--- src/rtl/serial_add_ctrl_pkg.sv ---
// -----------------------------------------------------------------------------
// serial_add_ctrl_pkg
// Shared definitions for the bit-serial adder sequencer.
//   state_t       : sequencer states with fixed encodings (IDLE/RUN/DONE)
//   DEFAULT_WIDTH : operand/result width used when the top is not overridden
// -----------------------------------------------------------------------------
package serial_add_ctrl_pkg;

    localparam int DEFAULT_WIDTH = 16;

    typedef enum logic [1:0] {
        IDLE = 2'd0,
        RUN  = 2'd1,
        DONE = 2'd2
    } state_t;

endpackage

--- src/rtl/serial_add_ctrl_fa.sv ---
// -----------------------------------------------------------------------------
// FullAdder
// One-bit full adder used as the single arithmetic cell of the serial adder.
// Ports:
//   a, b  : addend bits
//   ci    : carry in
//   s     : sum bit
//   co    : carry out
// -----------------------------------------------------------------------------
module FullAdder (
    input  logic a,
    input  logic b,
    input  logic ci,
    output logic s,
    output logic co
);

    assign s  = a ^ b ^ ci;
    assign co = (a & b) | (a & ci) | (b & ci);

endmodule

--- src/rtl/serial_add_ctrl.sv ---
// -----------------------------------------------------------------------------
// serial_add_ctrl
// Bit-serial adder: one FullAdder is reused for WIDTH cycles, LSB first, with
// a registered carry. Operands arrive over a valid/ready handshake and the
// result leaves over another valid/ready handshake.
//
// Optional feature (macro SERIAL_ADD_SUB_EN): adds a 'sub' input sampled at
// accept; when set the block computes a - b (mod 2^WIDTH) and cout=1 means
// no borrow.
//
// Ports:
//   clk, rst_n          : clock (rising edge), async active-low reset
//   in_valid, in_ready  : operand handshake
//   a, b, cin           : operands and initial carry
//   sub                 : subtract select (only with SERIAL_ADD_SUB_EN)
//   out_valid, out_ready: result handshake
//   sum, cout           : result and final carry (cout reads 0 unless valid)
//   busy                : high while bits are being processed
// -----------------------------------------------------------------------------
module serial_add_ctrl
    import serial_add_ctrl_pkg::*;
#(
    parameter int WIDTH = DEFAULT_WIDTH,
    parameter int CNT_W = $clog2(WIDTH)
) (
    input  logic             clk,
    input  logic             rst_n,
    input  logic             in_valid,
    output logic             in_ready,
    input  logic [WIDTH-1:0] a,
    input  logic [WIDTH-1:0] b,
    input  logic             cin,
`ifdef SERIAL_ADD_SUB_EN
    input  logic             sub,
`endif
    output logic             out_valid,
    input  logic             out_ready,
    output logic [WIDTH-1:0] sum,
    output logic             cout,
    output logic             busy
);

    localparam logic [CNT_W-1:0] LAST_BIT = CNT_W'(WIDTH - 1);

    state_t             state;
    state_t             next_state;
    logic [WIDTH-1:0]   a_sh;
    logic [WIDTH-1:0]   b_sh;
    logic [WIDTH-1:0]   result;
    logic [CNT_W-1:0]   cnt;
    logic               carry;
    logic               fa_s;
    logic               fa_co;
    logic [WIDTH-1:0]   b_load;
    logic               c_load;

    // Subtraction is a + ~b + 1, so only the B operand and the seed carry
    // differ from addition; the rest of the datapath is shared.
`ifdef SERIAL_ADD_SUB_EN
    assign b_load = sub ? ~b : b;
    assign c_load = sub ? 1'b1 : cin;
`else
    assign b_load = b;
    assign c_load = cin;
`endif

    FullAdder u_fa (
        .a  (a_sh[0]),
        .b  (b_sh[0]),
        .ci (carry),
        .s  (fa_s),
        .co (fa_co)
    );

    always_ff @(posedge clk or negedge rst_n) begin
        if (!rst_n) begin
            state <= IDLE;
        end else begin
            state <= next_state;
        end
    end

    always_comb begin
        next_state = state;
        in_ready   = 1'b0;
        out_valid  = 1'b0;
        busy       = 1'b0;
        case (state)
            IDLE: begin
                in_ready = 1'b1;
                if (in_valid) begin
                    next_state = RUN;
                end
            end
            RUN: begin
                busy = 1'b1;
                if (cnt == LAST_BIT) begin
                    next_state = DONE;
                end
            end
            DONE: begin
                out_valid = 1'b1;
                if (out_ready) begin
                    next_state = IDLE;
                end
            end
            default: begin
                next_state = IDLE;
            end
        endcase
    end

    // Each RUN cycle the new sum bit enters at the MSB while the result
    // shifts right, so after WIDTH cycles bit 0 has reached the LSB.
    // Registers hold in DONE so sum/cout stay stable under back-pressure.
    always_ff @(posedge clk or negedge rst_n) begin
        if (!rst_n) begin
            a_sh   <= '0;
            b_sh   <= '0;
            result <= '0;
            cnt    <= '0;
            carry  <= 1'b0;
        end else begin
            case (state)
                IDLE: begin
                    if (in_valid) begin
                        a_sh   <= a;
                        b_sh   <= b_load;
                        carry  <= c_load;
                        cnt    <= '0;
                        result <= '0;
                    end
                end
                RUN: begin
                    a_sh   <= a_sh >> 1;
                    b_sh   <= b_sh >> 1;
                    carry  <= fa_co;
                    result <= {fa_s, result[WIDTH-1:1]};
                    cnt    <= cnt + CNT_W'(1);
                end
                default: begin
                end
            endcase
        end
    end

    assign sum  = result;
    assign cout = out_valid & carry;

endmodule

--- config.mk ---
export PLATFORM = ihp-sg13g2
export DESIGN_NAME = serial_add_ctrl
export DESIGN_NICKNAME = d
export VERILOG_FILES = /design/src/rtl/serial_add_ctrl_pkg.sv /design/src/rtl/serial_add_ctrl_fa.sv /design/src/rtl/serial_add_ctrl.sv
export SDC_FILE = /design/constraint.sdc
export NUM_CORES = 1
export LEC_CHECK = 0
export BUFFER_PORTS_ARGS = -buffer_cell sg13g2_buf_2
export CAP_MARGIN = 40
export CORE_MARGIN = 25
export CORE_UTILIZATION = 45
export DETAILED_ROUTE_END_ITERATION = 10
export GPL_TIMING_DRIVEN = 0
export PLACE_DENSITY = 0.7
export RECOVER_POWER = 50
export SETUP_SLACK_MARGIN = 0.02
export SLEW_MARGIN = 0
export SYNTH_ARGS = -nofsm -noshare
export SYNTH_HDL_FRONTEND = slang
export SYNTH_SLANG_ARGS = --single-unit
--- constraint.sdc ---
create_clock -name clk -period 2.7 [get_ports clk]
set_input_delay 0.54 -clock clk [delete_from_list [all_inputs] [get_ports clk]]
set_output_delay 0.54 -clock clk [all_outputs]
set_load 0.02 [all_outputs]
--- ihp-sg13g2_excerpts/config.mk ---
# From ihp-sg13g2/config.mk (excerpt)
# The design's config.mk overrides what is set with ?=.
export DONT_USE_CELLS += \
sg13g2_lgcp_1 \
sg13g2_sighold \
sg13g2_slgcp_1 \
sg13g2_dfrbp_2
export IO_PLACER_V ?= Metal2
export IO_PLACER_H ?= Metal3
export CORE_MARGIN ?= 17.5
export PLACE_DENSITY ?= 0.65
export MIN_ROUTING_LAYER    ?= Metal2
export MAX_ROUTING_LAYER    ?= Metal5
--- ihp-sg13g2_excerpts/tech.lef ---
# From ihp-sg13g2/lef/sg13g2_tech.lef (excerpt)
LAYER Metal1
  TYPE ROUTING ;
  DIRECTION HORIZONTAL ;
  PITCH 0.42 ;
  WIDTH 0.16 ;
END Metal1
LAYER Metal2
  TYPE ROUTING ;
  DIRECTION VERTICAL ;
  PITCH 0.48 ;
  WIDTH 0.20 ;
END Metal2
LAYER Metal3
  TYPE ROUTING ;
  DIRECTION HORIZONTAL ;
  PITCH 0.42 ;
  WIDTH 0.20 ;
END Metal3
LAYER Metal4
  TYPE ROUTING ;
  DIRECTION VERTICAL ;
  PITCH 0.48 ;
  WIDTH 0.20 ;
END Metal4
LAYER Metal5
  TYPE ROUTING ;
  DIRECTION HORIZONTAL ;
  PITCH 0.42 ;
  WIDTH 0.20 ;
END Metal5
# From ihp-sg13g2/lef/sg13g2_stdcell.lef (excerpt)
SITE CoreSite
  CLASS CORE ;
  SIZE 0.48 BY 3.78 ;
END CoreSite
--- ihp-sg13g2_excerpts/setRC.tcl ---
# From ihp-sg13g2/setRC.tcl (excerpt)
# Resistance in kohm and capacitance in pF, per um of wire. Final timing uses extracted values instead.
set_layer_rc -layer Metal2 -resistance 2.53519E-03 -capacitance 1.69121E-04
set_layer_rc -layer Metal3 -resistance 1.54329E-03 -capacitance 1.82832E-04
set_layer_rc -layer Metal4 -resistance 6.31424E-04 -capacitance 1.66454E-04
set_layer_rc -layer Metal5 -resistance 6.84051E-04 -capacitance 8.57431E-05
set_wire_rc -signal -resistance 2.07259E-03 -capacitance 1.73072E-04
set_wire_rc -clock -resistance 2.48603E-03 -capacitance 1.44812E-04
--- ihp-sg13g2_excerpts/cells.lib ---
/* An excerpt, not the whole library; the values are those that the flow read. Cells: for some kinds
   of gate, the type with the most instances after synthesis (run 1). Some cells of the worst setup
   path after synthesis (run 1) are included. Some of that path's arcs have their delay table, in
   full. Further tables are examples, with their first few index points only. Everything else is
   left out. */
/* ihp-sg13g2/lib/sg13g2_stdcell_typ_1p20V_25C.lib */
library (sg13g2_stdcell_typ_1p20V_25C) {
  delay_model : table_lookup;
  capacitive_load_unit (1,pf);
  leakage_power_unit : "1pW";
  time_unit : "1ns";
  voltage_unit : "1V";
  nom_temperature : 25;
  nom_voltage : 1.2;
  operating_conditions (sg13g2_stdcell_typ_1p20V_25C) {
    process : 1;
    temperature : 25;
    voltage : 1.2;
  }
  power_lut_template (POWER_7x7ds1) {
    variable_1 : input_transition_time;
    variable_2 : total_output_net_capacitance;
  }
  lu_table_template (TIMING_DELAY_7x7ds1) {
    variable_1 : input_net_transition;
    variable_2 : total_output_net_capacitance;
  }
  power_lut_template (passive_POWER_7x1ds1) {
    variable_1 : input_transition_time;
  }
  cell (sg13g2_a21o_1) {
    area : 12.7008;
    cell_leakage_power : 158.296;
    pin (X) {
      direction : "output";
      function : "((A1*A2)+B1)";
      max_capacitance : 0.3;
    }
    pin (A1) {
      direction : "input";
      capacitance : 0.00271758;
    }
    pin (A2) {
      direction : "input";
      capacitance : 0.00280734;
    }
    pin (B1) {
      direction : "input";
      capacitance : 0.00263163;
    }
  }
  cell (sg13g2_and2_1) {
    area : 9.072;
    pin (X) {
      direction : "output";
      function : "(A*B)";
      max_capacitance : 0.3;
      timing () {
        related_pin : "B";
        timing_sense : positive_unate;
        timing_type : combinational;
        cell_rise (TIMING_DELAY_7x7ds1) {
          index_1 ("0.0186, 0.0966, 0.174, 0.3294, 0.6408, 1.263, 2.5074");
          index_2 ("0.001, 0.0234, 0.039, 0.0648, 0.108, 0.18, 0.3");
          values ( \
            "0.0708644, 0.139707, 0.183297, 0.254913, 0.374553, 0.573992, 0.906072", \
            "0.101782, 0.171414, 0.21506, 0.286705, 0.406499, 0.60576, 0.938076", \
            "0.12286, 0.19369, 0.237393, 0.309169, 0.428788, 0.628273, 0.960245", \
            "0.153264, 0.226618, 0.270243, 0.341977, 0.461873, 0.661303, 0.993491", \
            "0.194895, 0.275986, 0.319144, 0.390797, 0.510158, 0.709518, 1.04161", \
            "0.249501, 0.343695, 0.388548, 0.460117, 0.57928, 0.778562, 1.11102", \
            "0.321032, 0.436225, 0.485923, 0.559083, 0.679413, 0.879465, 1.2122" \
          );
        }
      }
    }
    pin (A) {
      direction : "input";
      capacitance : 0.00254256;
    }
    pin (B) {
      direction : "input";
      capacitance : 0.00253612;
    }
  }
  cell (sg13g2_buf_1) {
    area : 7.2576;
    pin (X) {
      direction : "output";
      function : "A";
      max_capacitance : 0.3;
      timing () {
        related_pin : "A";
        timing_sense : positive_unate;
        timing_type : combinational;
        cell_rise (TIMING_DELAY_7x7ds1) {
          index_1 ("0.0186, 0.0966, 0.174, 0.3294, 0.6408, 1.263, 2.5074");
          index_2 ("0.001, 0.0234, 0.039, 0.0648, 0.108, 0.18, 0.3");
          values ( \
            "0.0497009, 0.115315, 0.158891, 0.230819, 0.350969, 0.551218, 0.884669", \
            "0.0829743, 0.149228, 0.192875, 0.26469, 0.385024, 0.585176, 0.91895", \
            "0.103788, 0.170779, 0.214343, 0.286279, 0.406452, 0.606907, 0.940268", \
            "0.132908, 0.202704, 0.246186, 0.317797, 0.437829, 0.63809, 0.971759", \
            "0.172056, 0.249008, 0.292117, 0.363637, 0.483223, 0.683356, 1.01661", \
            "0.224761, 0.315172, 0.358203, 0.429152, 0.5489, 0.747993, 1.08054", \
            "0.295565, 0.406667, 0.45348, 0.525325, 0.64542, 0.845755, 1.1786" \
          );
        }
      }
    }
    pin (A) {
      direction : "input";
      capacitance : 0.00226339;
    }
  }
  cell (sg13g2_dfrbpq_1) {
    area : 48.9888;
    cell_leakage_power : 510.516;
    pin (Q) {
      direction : "output";
      function : "IQ";
      max_capacitance : 0.3;
    }
    pin (CLK) {
      direction : "input";
      capacitance : 0.00276968;
      internal_power () {
        rise_power (passive_POWER_7x1ds1) {
          index_1 ("0.0186, 0.0966");
          values ( \
            "0.0110468, 0.0106605" \
          );
        }
      }
    }
    pin (D) {
      direction : "input";
      capacitance : 0.00141962;
    }
    pin (RESET_B) {
      direction : "input";
      capacitance : 0.00508666;
    }
    ff (IQ,IQN) {
      clear : "RESET_B'";
      clocked_on : "CLK";
      next_state : "D";
    }
  }
  cell (sg13g2_mux2_1) {
    area : 18.144;
    cell_leakage_power : 246.339;
    pin (X) {
      direction : "output";
      function : "(!S*A0)+(S*A1)";
      max_capacitance : 0.3;
      internal_power () {
        related_pin : "S";
        rise_power (POWER_7x7ds1) {
          index_1 ("0.0186, 0.0966, 0.174");
          index_2 ("0.001, 0.0234, 0.039");
          values ( \
            "0.00907677, 0.00945737, 0.00948487", \
            "0.00898543, 0.00934673, 0.00940513", \
            "0.00895423, 0.00924473, 0.00930633" \
          );
        }
      }
    }
    pin (A0) {
      direction : "input";
      capacitance : 0.00278055;
    }
    pin (A1) {
      direction : "input";
      capacitance : 0.00288461;
    }
    pin (S) {
      direction : "input";
      capacitance : 0.00505031;
    }
  }
  cell (sg13g2_nor2b_1) {
    area : 9.072;
    pin (Y) {
      direction : "output";
      function : "!(A+!B_N)";
      max_capacitance : 0.3;
      timing () {
        related_pin : "B_N";
        timing_sense : positive_unate;
        timing_type : combinational;
        cell_rise (TIMING_DELAY_7x7ds1) {
          index_1 ("0.0186, 0.0966, 0.174, 0.3294, 0.6408, 1.263, 2.5074");
          index_2 ("0.001, 0.0234, 0.039, 0.0648, 0.108, 0.18, 0.3");
          values ( \
            "0.0718906, 0.203199, 0.292994, 0.441362, 0.689935, 1.10338, 1.79305", \
            "0.105429, 0.236985, 0.327056, 0.475574, 0.724119, 1.13847, 1.82787", \
            "0.126989, 0.258726, 0.348764, 0.49739, 0.746092, 1.15988, 1.85035", \
            "0.15766, 0.290193, 0.380441, 0.529099, 0.777586, 1.19165, 1.88131", \
            "0.199678, 0.335331, 0.425212, 0.574097, 0.822785, 1.23694, 1.92687", \
            "0.257633, 0.399417, 0.489182, 0.638048, 0.887326, 1.3009, 1.99071", \
            "0.33249, 0.488753, 0.578974, 0.728364, 0.977157, 1.39116, 2.08124" \
          );
        }
      }
    }
    pin (A) {
      direction : "input";
      capacitance : 0.00292348;
    }
    pin (B_N) {
      direction : "input";
      capacitance : 0.00226593;
    }
  }
}
[Yosys cells after proc, flatten, opt, wreduce, memory -nomap -nowiden]
Cells that the tools add are included.
Storage, ports and cells
  register bits after elaboration: 55
  input bits: 37
  output and inout port bits: 20
  word-level logic and storage cells: 42
Cells by class
  $add $sub $neg: 1
  eq/ne operators: 6
  mux-type cells: 17
  bitwise logic cells: 8
  reductions and logical operators: 4
Operators with widths (count)
  case mux 16 bit (2 select lines): 3
  2-to-1 mux 16 bit: 3
  case mux 4 bit (2 select lines): 1
  2-to-1 mux 2 bit: 3
  inequality test 2 bit (second input constant): 3
  case mux 2 bit (3 select lines): 1
  adder 4 x 1 -> 4 bit (second input constant): 1
  bitwise AND 1 bit: 4
  equality test 4 bit (second input constant): 1
  2-to-1 mux 1 bit: 4
  2-to-1 mux 4 bit: 1
  AND reduction 3 bit: 1
  equality test 2 x 1 -> 1 bit (second input constant): 1
  equality test 2 bit (second input constant): 1
  zero test 2 bit: 1
  OR 1 bit: 2
  case mux 1 bit (2 select lines): 1
  AND reduction 2 bit: 1
  nonzero test 2 bit: 1
  XOR 1 bit: 2

[Longest topological paths before layout]
Gate-level depths: netlist (run 1).
  depth after elaboration: 4
  depth in mapped cells: 7

[Modules after synthesis]
A second synthesis (run 1) with hierarchy kept.
Second synthesis, totals
  cells, all modules: 201
  area total of the unflattened synthesis: 4851.7 µm²
Modules (own cells, without submodules)
  serial_add_ctrl: instances 1, cells each 196, area an instance 4799.1 µm², sequential area each 2694.4 µm²
  FullAdder: instances 1, cells each 5, area an instance 52.6 µm², sequential area each 0.0 µm²

[Worst setup path before layout (run 1)]
No wires, ideal clock.
  path type: register to output
  start point: register state[1]
  end point: output port cout
  arrival: 772 ps
  setup slack: 1388 ps
  stages on the path, launching flop included: 4
  buffers on the path: 1
  cell sequence: dfrbpq_1 > buf_1 > nor2b_1 > and2_1
On the way
  cells in the longest elaborated chain, start to end: 3
RTL lines
  start, declared: RTL line serial_add_ctrl.sv:45  | state_t state;
  start signal, assigned: RTL line serial_add_ctrl.sv:79  | state <= next_state;
  equality test 2 bit: RTL line serial_add_ctrl.sv:88  | case (state)
  2-to-1 mux 1 bit: RTL line serial_add_ctrl.sv:88
  via out_valid: RTL line serial_add_ctrl.sv:36  | output logic out_valid,
  bitwise AND 1 bit: RTL line serial_add_ctrl.sv:148  | assign cout = out_valid & carry;
  end, declared: RTL line serial_add_ctrl.sv:39  | output logic cout,
The timed path passes the listed nets, and every way through them passes these cells.

[Worst setup path in the final report (run 1)]
  start point: input port in_valid
  end point: register a_sh[14]
On the way
  cells in the longest elaborated chain, start to end: 2
RTL lines
  start, declared: RTL line serial_add_ctrl.sv:28  | input logic in_valid,
  inequality test 2 bit (no source line)
  AND reduction 2 bit (no source line)
  end signal, assigned: RTL line serial_add_ctrl.sv:135  | a_sh <= a_sh >> 1;
  end, declared: RTL line serial_add_ctrl.sv:47  | logic [WIDTH-1:0] a_sh;
No other way between the ends.
A chain may end at the register's enable or synchronous reset.

[Use of the excerpt's cells after synthesis (run 1)]
Cells by type
  dfrbpq_1: count 55, area 2694.4 µm²
  mux2_1: count 54, area 979.8 µm²
  a21o_1: count 17, area 215.9 µm²
  and2_1: count 16, area 145.2 µm²
  nor2b_1: count 2, area 18.1 µm²
  buf_1: count 1, area 7.3 µm²
  other types (19): count 57, area 769.3 µm²
  all cells: count 202, area 4829.9 µm²

[Cell delays on the worst setup path before layout (run 1)]
No wires, ideal clock.
Start of the path
  path type: register to output
  launch clock arrival: 0.0000 ns
Arcs
  dfrbpq_1: timing arc CLK -> Q, edge in and out rise -> rise, input transition 0.0000 ns, load capacitance 0.0094 pF, arc delay 0.1717 ns, output arrival 0.1717 ns
  buf_1: timing arc A -> X, edge in and out rise -> rise, input transition 0.0493 ns, load capacitance 0.0313 pF, arc delay 0.1508 ns, output arrival 0.3225 ns
  nor2b_1: timing arc B_N -> Y, edge in and out rise -> rise, input transition 0.1358 ns, load capacitance 0.0249 pF, arc delay 0.2566 ns, output arrival 0.5791 ns
  and2_1: timing arc B -> X, edge in and out rise -> rise, input transition 0.2198 ns, load capacitance 0.0200 pF, arc delay 0.1925 ns, output arrival 0.7716 ns
End of the path
  arrival: 0.7716 ns
  data required time: 2.1600 ns
  setup slack: 1.3884 ns

==> results of run 1 <==
[registers in the layout, summed over array words and instances, names as in the netlist]
signal / cells
b_sh: 16
sum: 16
carry: 1
a_sh: 16
state: 2
cnt: 4
[per-stage QoR]
step | instance area (µm²) | hold WS [ps] | std cells | setup WS, ps | total power, mW
5_1_grt | 5605 | 323.8 | 288 | 722.8 | 3.466
2_1_floorplan | 4830 | 273.0 | 202 | 1388 | 2.708
3_5_place_dp | 5483 | 292.6 | 278 | 723.5 | 3.026
3_3_place_gp | 5338 | 288.8 | 258 | 1232 | 2.961
4_1_cts | 5619 | 308.3 | 288 | 965.2 | 3.323
6_report | 5605 | 302.1 | 288 | 813.5 | 3.282
[power by group]
part	switching, mW	internal, mW
Clock	0.169	0.124
Combinational	0.471	0.775
Sequential	0.133	1.61
Total	0.773	2.51
[cells by family (layout without fill, tap and decap cells)]
group           count (synthesis)  count (layout)
compound gates                 29              29
xor+xnor                        2               2
buf+inv                        18             104
flops                          55              55
mux                            63              63
simple gates                   35              35
[how the worst max path moves through the flow]
| stage | to | slack (ps) |
|---|---|---|
| final | a_sh[14] | 810 |
| after global routing | a_sh[14] | 720 |
| after CTS | a_sh[14] | 970 |
| after detailed placement | a_sh[14] | 720 |
| after global placement | a_sh[5] | 1230 |
| after floorplan | cout | 1390 |
[synth_stat cells, drive strengths merged]
cell / instances
nand3: 5
a221oi: 1
inv: 5
nand2: 3
a21o: 17
a21oi: 1
nand2b: 2
o21ai: 10
xnor2: 2
buf: 13
nor2b: 2
and2: 16
nor2: 3
or3: 1
or2: 2
nor4: 1
mux2: 63
dfrbpq: 55
[worst max-delay path, delay by kind of cell]
kind | cells | cell delay [ps]
buf+inv | 6 | 820
simple gates | 2 | 450
mux | 1 | 210
[area by class of cell]
cell class              count  area (µm²)  area share (%)
plain buffers              13       270.3           4.824
clock buffers               9       130.6           2.331
clock inverters             1       5.443         0.09712
inverters                   5       29.03          0.5180
multi-input cells         129        1831           32.66
flip-flops and latches     55        2694           48.07
repair buffers             76       644.1           11.49
[cell usage in the layout, fill, tap and decap left out, drive strengths merged, types with 2 or more instances in the layout]
master and count:
or2 2, buf 98, o21ai 10, nand3 5, dfrbpq 55, mux2 63
nor2b 2, a21o 17, nand2b 2, nor2 3, nand2 3, and2 16
xnor2 2, inv 6
[layer usage]
metal | routed length (µm) | up-vias
Metal5 | 0 | -
Metal4 | 49 | 0
Metal3 | 3716 | 8
Metal2 | 4551 | 723
Metal1 | - | 931
==> flow_metrics.py, run 1 <==
metrics = {
    "status": {
        "status": "complete, no violations",
    },
    "power": {
        "powerDensity_mw_per_mm2": 585.6,
        "leakagePower_nw": 342.0,
        "ir_drop_mv": 4.817,
    },
    "synth": {
        "yosysUniqueCellTypes": 25,
        "synth_compound_area_share_pct": 6.837,
        "synth.area.top_cells": "dfrbpq_1 56%, mux2_1 20%, a21o_1 4.5%",
        "synth_top_cell_area_share_pct": 55.79,
        "avgSynthCellArea_um2": 23.91,
        "synthMuxAreaShare_pct": 24.00,
        "synth_xor_area_share_pct": 0.6011,
        "synthSimpleGateAreaFrac_pct": 6.536,
        "synth_warnings": 1,
        "ys_ff_latch": 55,
        "post_synth_inst_count": 202,
        "synth_comb_area_leader": "multiplexers",
        "synth_nets": 239,
        "synth_seq_area_share_pct": 55.79,
        "synth_area_mm2": 0.004830,
        "synth_largest_area_cell": "dfrbpq_1",
    },
    "die": {
        "io_pins": 57,
        "taps": 0,
        "die_x_um": 153.6,
        "die_h_um": 153.6,
        "dieArea_mm2": 0.02359,
        "num_rows": 27,
        "core_area_mm2": 0.01048,
        "start_util_pct": 46.07,
    },
    "timing": {
        "fmax_mhz": 530.1,
        "setup_viol": 0,
        "rsz0062_at_grt": "false",
        "fin_skew_ps": 4.617,
        "slew_viol_final": 0,
        "fin_crit_sh_pct": 69.87,
        "maxSlewHeadroom_pct": 85.61,
        "drv_fanout": 0,
        "setup_tns_ps": 0,
        "hold_violations": 0,
        "worst_pin_slew_ps": 360.9,
        "fin_crit_ps": 1887,
    },
    "layout": {
        "nFillCells": 573,
        "area_growth_pct": 16.04,
        "nNetsFinal": 326,
        "fin_util_pct": 53.46,
        "antenna-diode-count": 0,
        "final_layout_size_suffix_gt1_share_pct": 28.13,
    },
    "route": {
        "drc": 0,
        "wirelength_mm": 8.318,
        "drt_pre_antenna_iters": 4,
        "dr.first_iter.drc_count": 93,
        "vias": 1662,
        "vias_per_cell": 5.771,
        "wl_per_cell_um": 28.88,
        "ant_nets": 0,
    },
    "worst_setup_path": {
        "startpoint_type": "primary input",
        "cp_slowest_cell": "nor2_1",
        "cp-startpoint": "in_valid",
        "end_kind": "flip-flop",
        "r2r_slack_ps": 900,
        "r2r-end": "a_sh[14]",
        "reg2regPathDepth": 9,
        "critPathMaxFanout": 8,
        "worstReg2RegStart": "state[0]",
        "crit_type": "in2reg",
        "crit_required_ps": 2820,
        "crit_chain": "buf_2 > nor2_1 > or2_1 > buf_8 > buf_16 > buf_1 > buf_16 > buf_1 > mux2_1",
        "cpPeakStageDelay_ps": 280,
        "arrival_ps": 2010,
    },
    "min_path": {
        "worstHoldPathCells": 2,
        "worstHoldStart": "a_sh[15]",
        "whs_endpoint": "a_sh[15]",
        "hold_class": "reg2reg",
    },
    "placement": {
        "dp_hpwl_mm": 6.644,
        "place.gp.congestion": 0.5105,
        "portBuffers": 56,
    },
    "clocking": {
        "post-cts-setup-buffers": 0,
        "ctsRootBufferMaster": "buf_4",
        "path_clk_slew_ps": 50,
        "cts_buffers": 9,
        "hold_buffers": 0,
        "cts.sinks": 55,
        "clockBufferDepth": 2,
        "htree_num_levels": 3,
        "ctsResizeCount": 0,
        "cts_tree": "built",
        "clock_latency_ps": 230,
    },
    "global_routing": {
        "use_metal3_pct": 7.808,
        "use_metal4_pct": 0,
        "gr-usage-all-layers_pct": 4.983,
        "grt_start_max_net_pins": 9,
        "metal2_usage_pct": 12.68,
        "grt_busiest_layer": "Metal2",
        "grt_pass1_vias": 1935,
        "antenna_found_initial": 0,
        "grt.overflow.total": 0,
        "grt_pass1_wl_mm": 12.95,
    },
    "run": {
        "drv_cap": 0,
    },
}
(Power assumes the default switching activity.)
==> run 2, diff against run 1 <==
--- a/config.mk
+++ b/config.mk
@@ -5,13 +5,14 @@
 export SDC_FILE = /design/constraint.sdc
 export NUM_CORES = 1
 export LEC_CHECK = 0
+export ABC_AREA = 1
 export BUFFER_PORTS_ARGS = -buffer_cell sg13g2_buf_2
 export CAP_MARGIN = 40
 export CORE_MARGIN = 25
 export CORE_UTILIZATION = 45
 export DETAILED_ROUTE_END_ITERATION = 10
 export GPL_TIMING_DRIVEN = 0
-export PLACE_DENSITY = 0.7
+export PLACE_DENSITY = 0.71
 export RECOVER_POWER = 50
 export SETUP_SLACK_MARGIN = 0.02
 export SLEW_MARGIN = 0
==> constraint.sdc (replaced) <==
create_clock -name clk -period 1.8 [get_ports clk]
set_input_delay 0.36 -clock clk [delete_from_list [all_inputs] [get_ports clk]]
set_output_delay 0.36 -clock clk [all_outputs]
set_load 0.02 [all_outputs]
==> flow_metrics.py, run 2 <==
metrics = {
    "synth": {
        "synth_commonest_cells": "64 x a21oi_1, 55 x dfrbpq_1, 39 x nor2_1, 32 x nor2b_1, 29 x nand2_1",
        "synth_top_cell_area_share_pct": 57.40,
        "yosysMostFrequentCell": "a21oi_1",
        "synth_nets": 322,
        "synth_area_mm2": 0.004694,
        "synthMuxAreaShare_pct": 0,
        "synth_warnings": 1,
        "synth_largest_area_cell": "dfrbpq_1",
        "avgSynthCellArea_um2": 16.47,
        "yosysUniqueCellTypes": 18,
        "ys.flop_type": "dfrbpq_1",
        "synth_xor_area_share_pct": 0.3092,
        "synth_compound_area_share_pct": 16.43,
        "post_synth_inst_count": 285,
        "ys_ff_latch": 55,
        "synth_seq_area_share_pct": 57.40,
        "synthSimpleGateAreaFrac_pct": 18.09,
        "synth_comb_area_leader": "simple AND/OR/NAND/NOR gates",
        "synth.area.top_cells": "dfrbpq_1 57%, a21oi_1 12%, nor2b_1 6.2%",
    },
    "power": {
        "pwr-share-clk_pct": 9.7,
        "power.switching_mw": 1.247,
        "power.internal_mw": 3.274,
        "leakagePower_nw": 305.0,
        "power_frac_comb_pct": 32.2,
        "powerDensity_mw_per_mm2": 821.4,
        "ir_drop_mv": 5.720,
        "power_frac_seq_pct": 58.1,
        "switching_share_pct": 27.59,
    },
    "placement": {
        "place.gp.congestion": 0.4946,
        "dp_hpwl_mm": 7.604,
        "place_inst": 368,
        "portBuffers": 56,
    },
    "status": {
        "status": "complete, no violations",
    },
    "timing": {
        "fin_crit_ps": 1422,
        "rsz0062_at_grt": "false",
        "maxSlewHeadroom_pct": 90.45,
        "worst_pin_slew_ps": 239.3,
        "drv_fanout": 0,
        "fin_crit_sh_pct": 79.03,
        "fin_skew_ps": 3.848,
        "setup_viol": 0,
        "fmax_mhz": 703.0,
        "hold_violations": 0,
        "setup_tns_ps": 0,
        "slew_viol_final": 0,
    },
    "die": {
        "die_x_um": 152.1,
        "dieArea_mm2": 0.02314,
        "die_h_um": 152.1,
        "io_pins": 57,
        "core_area_mm2": 0.009954,
        "num_rows": 26,
        "start_util_pct": 47.16,
        "taps": 0,
    },
    "route": {
        "wl_per_cell_um": 25.02,
        "dr.first_iter.drc_count": 118,
        "ant_nets": 0,
        "drc": 0,
        "vias": 2133,
        "vias_per_cell": 5.643,
        "wirelength_mm": 9.456,
        "drt_pre_antenna_iters": 5,
    },
    "layout": {
        "layoutNonFillerInstCount": 378,
        "final_common_cell": "a21oi_1",
        "area_growth_pct": 17.28,
        "final_cell_mix": "64 x a21oi_1, 55 x dfrbpq_1, 45 x buf_1",
        "nNetsFinal": 416,
        "final_layout_size_suffix_gt1_share_pct": 17.99,
        "antenna-diode-count": 0,
    },
    "clocking": {
        "cts.sinks": 55,
        "cts_tree": "built",
        "ctsResizeCount": 0,
        "clockBufferDepth": 2,
        "post-cts-setup-buffers": 0,
        "path_clk_slew_ps": 50,
        "clock_latency_ps": 230,
        "ctsRootBufferMaster": "buf_4",
        "cts_buffers": 9,
        "hold_buffers": 0,
        "htree_num_levels": 3,
    },
    "worst_setup_path": {
        "startpoint_type": "flip-flop",
        "cp-startpoint": "state[0]",
        "end_kind": "output pin",
        "critPathMaxFanout": 8,
        "crit_type": "reg2out",
        "worstReg2RegStart": "state[0]",
        "arrival_ps": 1060,
        "crit_required_ps": 1440,
    },
    "global_routing": {
        "grt_pass1_wl_mm": 14.75,
        "grt.overflow.total": 0,
        "antenna_found_initial": 0,
        "gr-usage-all-layers_pct": 5.601,
        "grt_start_max_net_pins": 9,
        "grt_pass1_vias": 2287,
    },
    "min_path": {
        "hold_class": "reg2reg",
        "worstHoldStart": "sum[0]",
    },
    "run": {
        "drv_cap": 0,
    },
}
## run 2: cell count changes in the layout (fill, tap and decap cells not counted), moves of 11 or more
cell / change
a21oi_1: +63
o21ai_1: +11
mux2_1: -54
buf_1: +18
inv_1: +13
nor2b_1: +30
and2_1: -15
nor2_1: +36
a21o_1: -17
nand2_1: +26
## run 2: cell type report
class                   count  area, µm²
plain buffers              17      243.1
clock buffers               9      130.6
clock inverters             1      5.443
fillers                   574       4449
inverters                  20      121.6
multi-input cells         193       1635
flip-flops and latches     55       2694
repair buffers             83      675.0
## run 2: cell families after synthesis
logic type	after synthesis
compound gates	85
buf+inv	37
xor+xnor	1
flops	55
simple gates	107
## run 2: power groups by stage
stage               Sequential (mW)  Clock, mW  Combinational, mW
global route                   2.67      0.496               1.64
floorplan                      2.68          0              0.954
global placement               2.64          0               1.38
finish                         2.63      0.438               1.46
detailed placement             2.65          0               1.50
CTS                            2.63      0.457               1.50
## run 2: path summary, 6_finish.rpt
check                          end  slack, ps  cells after the start
max                           busy        380                      5
min                         sum[0]        300                      2
max reg2reg                a_sh[5]        530                      8
min reg2reg                 sum[0]        300                      2
max in group asynchronous  sum[12]        820                      4
min in group asynchronous   sum[3]        680                      3
## run 2: worst max-delay path, stage by stage (launching register included)
cell      delay, ps
dfrbpq_1        230
nand2_2          80
buf_4           110
buf_1           210
inv_4            90
buf_2           110
## run 2: stage by stage
step	utilization (%)	instance area (µm²)	power [mW]	hold slack, ps	setup slack, ps
after CTS	55.60	5534	4.593	303.0	354.2
after global placement	52.26	5202	4.021	278.2	501.7
after floorplan	-	4694	3.635	264.8	848.0
after global routing	55.30	5505	4.799	306.1	270.1
after detailed placement	54.23	5398	4.154	288.4	384.4
final	55.30	5505	4.522	296.3	377.5
## run 2: metal layers
layer	wire length [µm]	part of all wire [%]	global-route usage, %
Metal4	104	1.1	0
Metal3	4360	46	9.172
Metal5	0	0	0
Metal2	4990	53	13.72
==> run 3, diff against run 2 <==
==> constraint.sdc (replaced) <==
create_clock -name clk -period 1.4 [get_ports clk]
set_input_delay 0.28 -clock clk [delete_from_list [all_inputs] [get_ports clk]]
set_output_delay 0.28 -clock clk [all_outputs]
set_load 0.02 [all_outputs]
==> flow_metrics.py, run 3 (synthesis results as in run 2) <==
metrics = {
    "power": {
        "ir_drop_mv": 7.354,
        "powerDensity_mw_per_mm2": 1056,
        "leakagePower_nw": 305.1,
    },
    "global_routing": {
        "grt_busiest_layer": "Metal2",
        "grt_start_max_net_pins": 9,
        "gr-usage-all-layers_pct": 5.601,
        "use_metal4_pct": 0,
        "grt_pass1_wl_mm": 14.75,
        "antenna_found_initial": 0,
        "use_metal3_pct": 9.172,
        "grt.overflow.total": 0,
        "grt_pass1_vias": 2287,
        "metal2_usage_pct": 13.72,
    },
    "worst_setup_path": {
        "crit_chain": "o21ai_1 > buf_2 > inv_4 > buf_1 > buf_4 > buf_1 > nor2_1 > a21oi_1",
        "cp_slowest_cell": "dfrbpq_1",
        "crit_type": "reg2reg",
        "worstReg2RegStart": "state[0]",
        "cpPeakStageDelay_ps": 250,
        "cp_top_family": "buffers and inverters",
        "startpoint_type": "flip-flop",
        "r2r_slack_ps": 120,
        "crit_top_cell": "buf_1",
        "path_buf_inv": 5,
        "end_kind": "flip-flop",
        "reg2regPathDepth": 8,
        "crit_required_ps": 1500,
        "arrival_ps": 1380,
        "critPathMaxFanout": 8,
        "path_depth": 8,
        "r2r-end": "a_sh[5]",
    },
    "timing": {
        "setup_tns_ps": 0,
        "drv_fanout": 0,
        "fin_skew_ps": 3.807,
        "whs_ps": 238.3,
        "slew_viol_final": 0,
        "fmax_mhz": 784.0,
        "rsz0062_at_grt": "false",
        "worst_pin_slew_ps": 239.3,
        "setup_viol": 0,
        "hold_violations": 0,
        "fin_crit_sh_pct": 91.11,
        "maxSlewHeadroom_pct": 90.45,
        "fin_crit_ps": 1275,
    },
    "clocking": {
        "htree_num_levels": 3,
        "cts.sinks": 55,
        "post-cts-setup-buffers": 0,
        "cts_buffers": 9,
        "clock_latency_ps": 230,
        "cts_tree": "built",
        "ctsRootBufferMaster": "buf_4",
        "path_clk_slew_ps": 50,
        "hold_buffers": 0,
        "ctsResizeCount": 0,
        "clockBufferDepth": 2,
    },
    "die": {
        "taps": 0,
        "dieArea_mm2": 0.02314,
        "die_h_um": 152.1,
        "core_area_mm2": 0.009954,
        "io_pins": 57,
        "die_x_um": 152.1,
        "num_rows": 26,
        "start_util_pct": 47.16,
    },
    "layout": {
        "area_growth_pct": 17.32,
        "antenna-diode-count": 0,
        "final_common_cell": "a21oi_1",
        "final_layout_size_suffix_gt1_share_pct": 18.25,
        "fin_util_pct": 55.32,
        "final_cell_mix": "64 x a21oi_1, 55 x dfrbpq_1, 44 x buf_2, 44 x buf_1, 39 x nor2_1",
        "nNetsFinal": 416,
    },
    "route": {
        "wl_metal2_mm": 4.997,
        "wirelength_mm": 9.457,
        "dr_wl_metal4_um": 104,
        "ant_nets": 0,
        "drc": 0,
        "wl_per_cell_um": 25.02,
        "wl_metal3_mm": 4.356,
        "drt_pre_antenna_iters": 5,
        "dr.first_iter.drc_count": 120,
        "vias_per_cell": 5.643,
        "vias": 2133,
    },
    "placement": {
        "dp_hpwl_mm": 7.604,
        "place.gp.congestion": 0.4946,
        "portBuffers": 56,
    },
    "min_path": {
        "whs_endpoint": "a_sh[15]",
        "worstHoldStart": "a[15]",
        "worstHoldPathCells": 3,
        "hold_class": "in2reg",
    },
    "run": {
        "drv_cap": 0,
    },
    "status": {
        "status": "complete, no violations",
    },
}
==> run 3: worst reg2reg max path, stage by stage (launching register included) <==
cell and delay (ps):
dfrbpq_1 250, o21ai_1 90, buf_2 120, inv_4 40, buf_1 170, buf_4 160
buf_1 180, nor2_1 70, a21oi_1 80
==> run 3: worst max path at each step <==
| stage | start | slack [ps] | endpoint |
|---|---|---|---|
| 5_1_grt | state[0] | 30 | b_sh[12] |
| 3_3_place_gp | rst_n | 180 | sum[8] |
| 2_1_floorplan | state[0] | 530 | cout |
| 3_5_place_dp | in_valid | 60 | a_sh[5] |
| 4_1_cts | state[0] | 30 | busy |
| 6_report | state[0] | 120 | a_sh[5] |
==> run 3: metal layers <==
| metal | share of wire (%) | vias to the layer above |
|---|---|---|
| Metal5 | 0 | - |
| Metal1 | - | 1152 |
| Metal2 | 53 | 961 |
| Metal4 | 1.1 | 0 |
| Metal3 | 46 | 20 |
==> run 3: metrics by stage <==
step                      instance area (µm²)  power, mW  instances  setup slack [ps]
after floorplan                          4694      4.674        285             528.0
after global placement                   5202      5.169        341             181.7
after detailed placement                 5398      5.341        368             64.38
after CTS                                5534      5.905        378             34.21
after global routing                     5507      6.173        378             26.25
final                                    5507      5.816        378             124.5
==> run 3: area by class of cell <==
| cell class | count | area (µm²) |
|---|---|---|
| fill | 574 | 4447 |
| timing repair buffer | 83 | 676.8 |
| multi-input combinational | 193 | 1635 |
| buffer | 17 | 243.1 |
| clock buffer | 9 | 130.6 |
| inverter | 20 | 121.6 |
| sequential | 55 | 2694 |
| clock inverter | 1 | 5.443 |
==> run 3: report_power, final <==
group / total [mW] / switching [mW] / internal [mW]
logic: 1.88 / 1.03 / 0.841
clock network: 0.564 / 0.324 / 0.240
registers: 3.38 / 0.246 / 3.13
total: 5.82 / 1.60 / 4.21
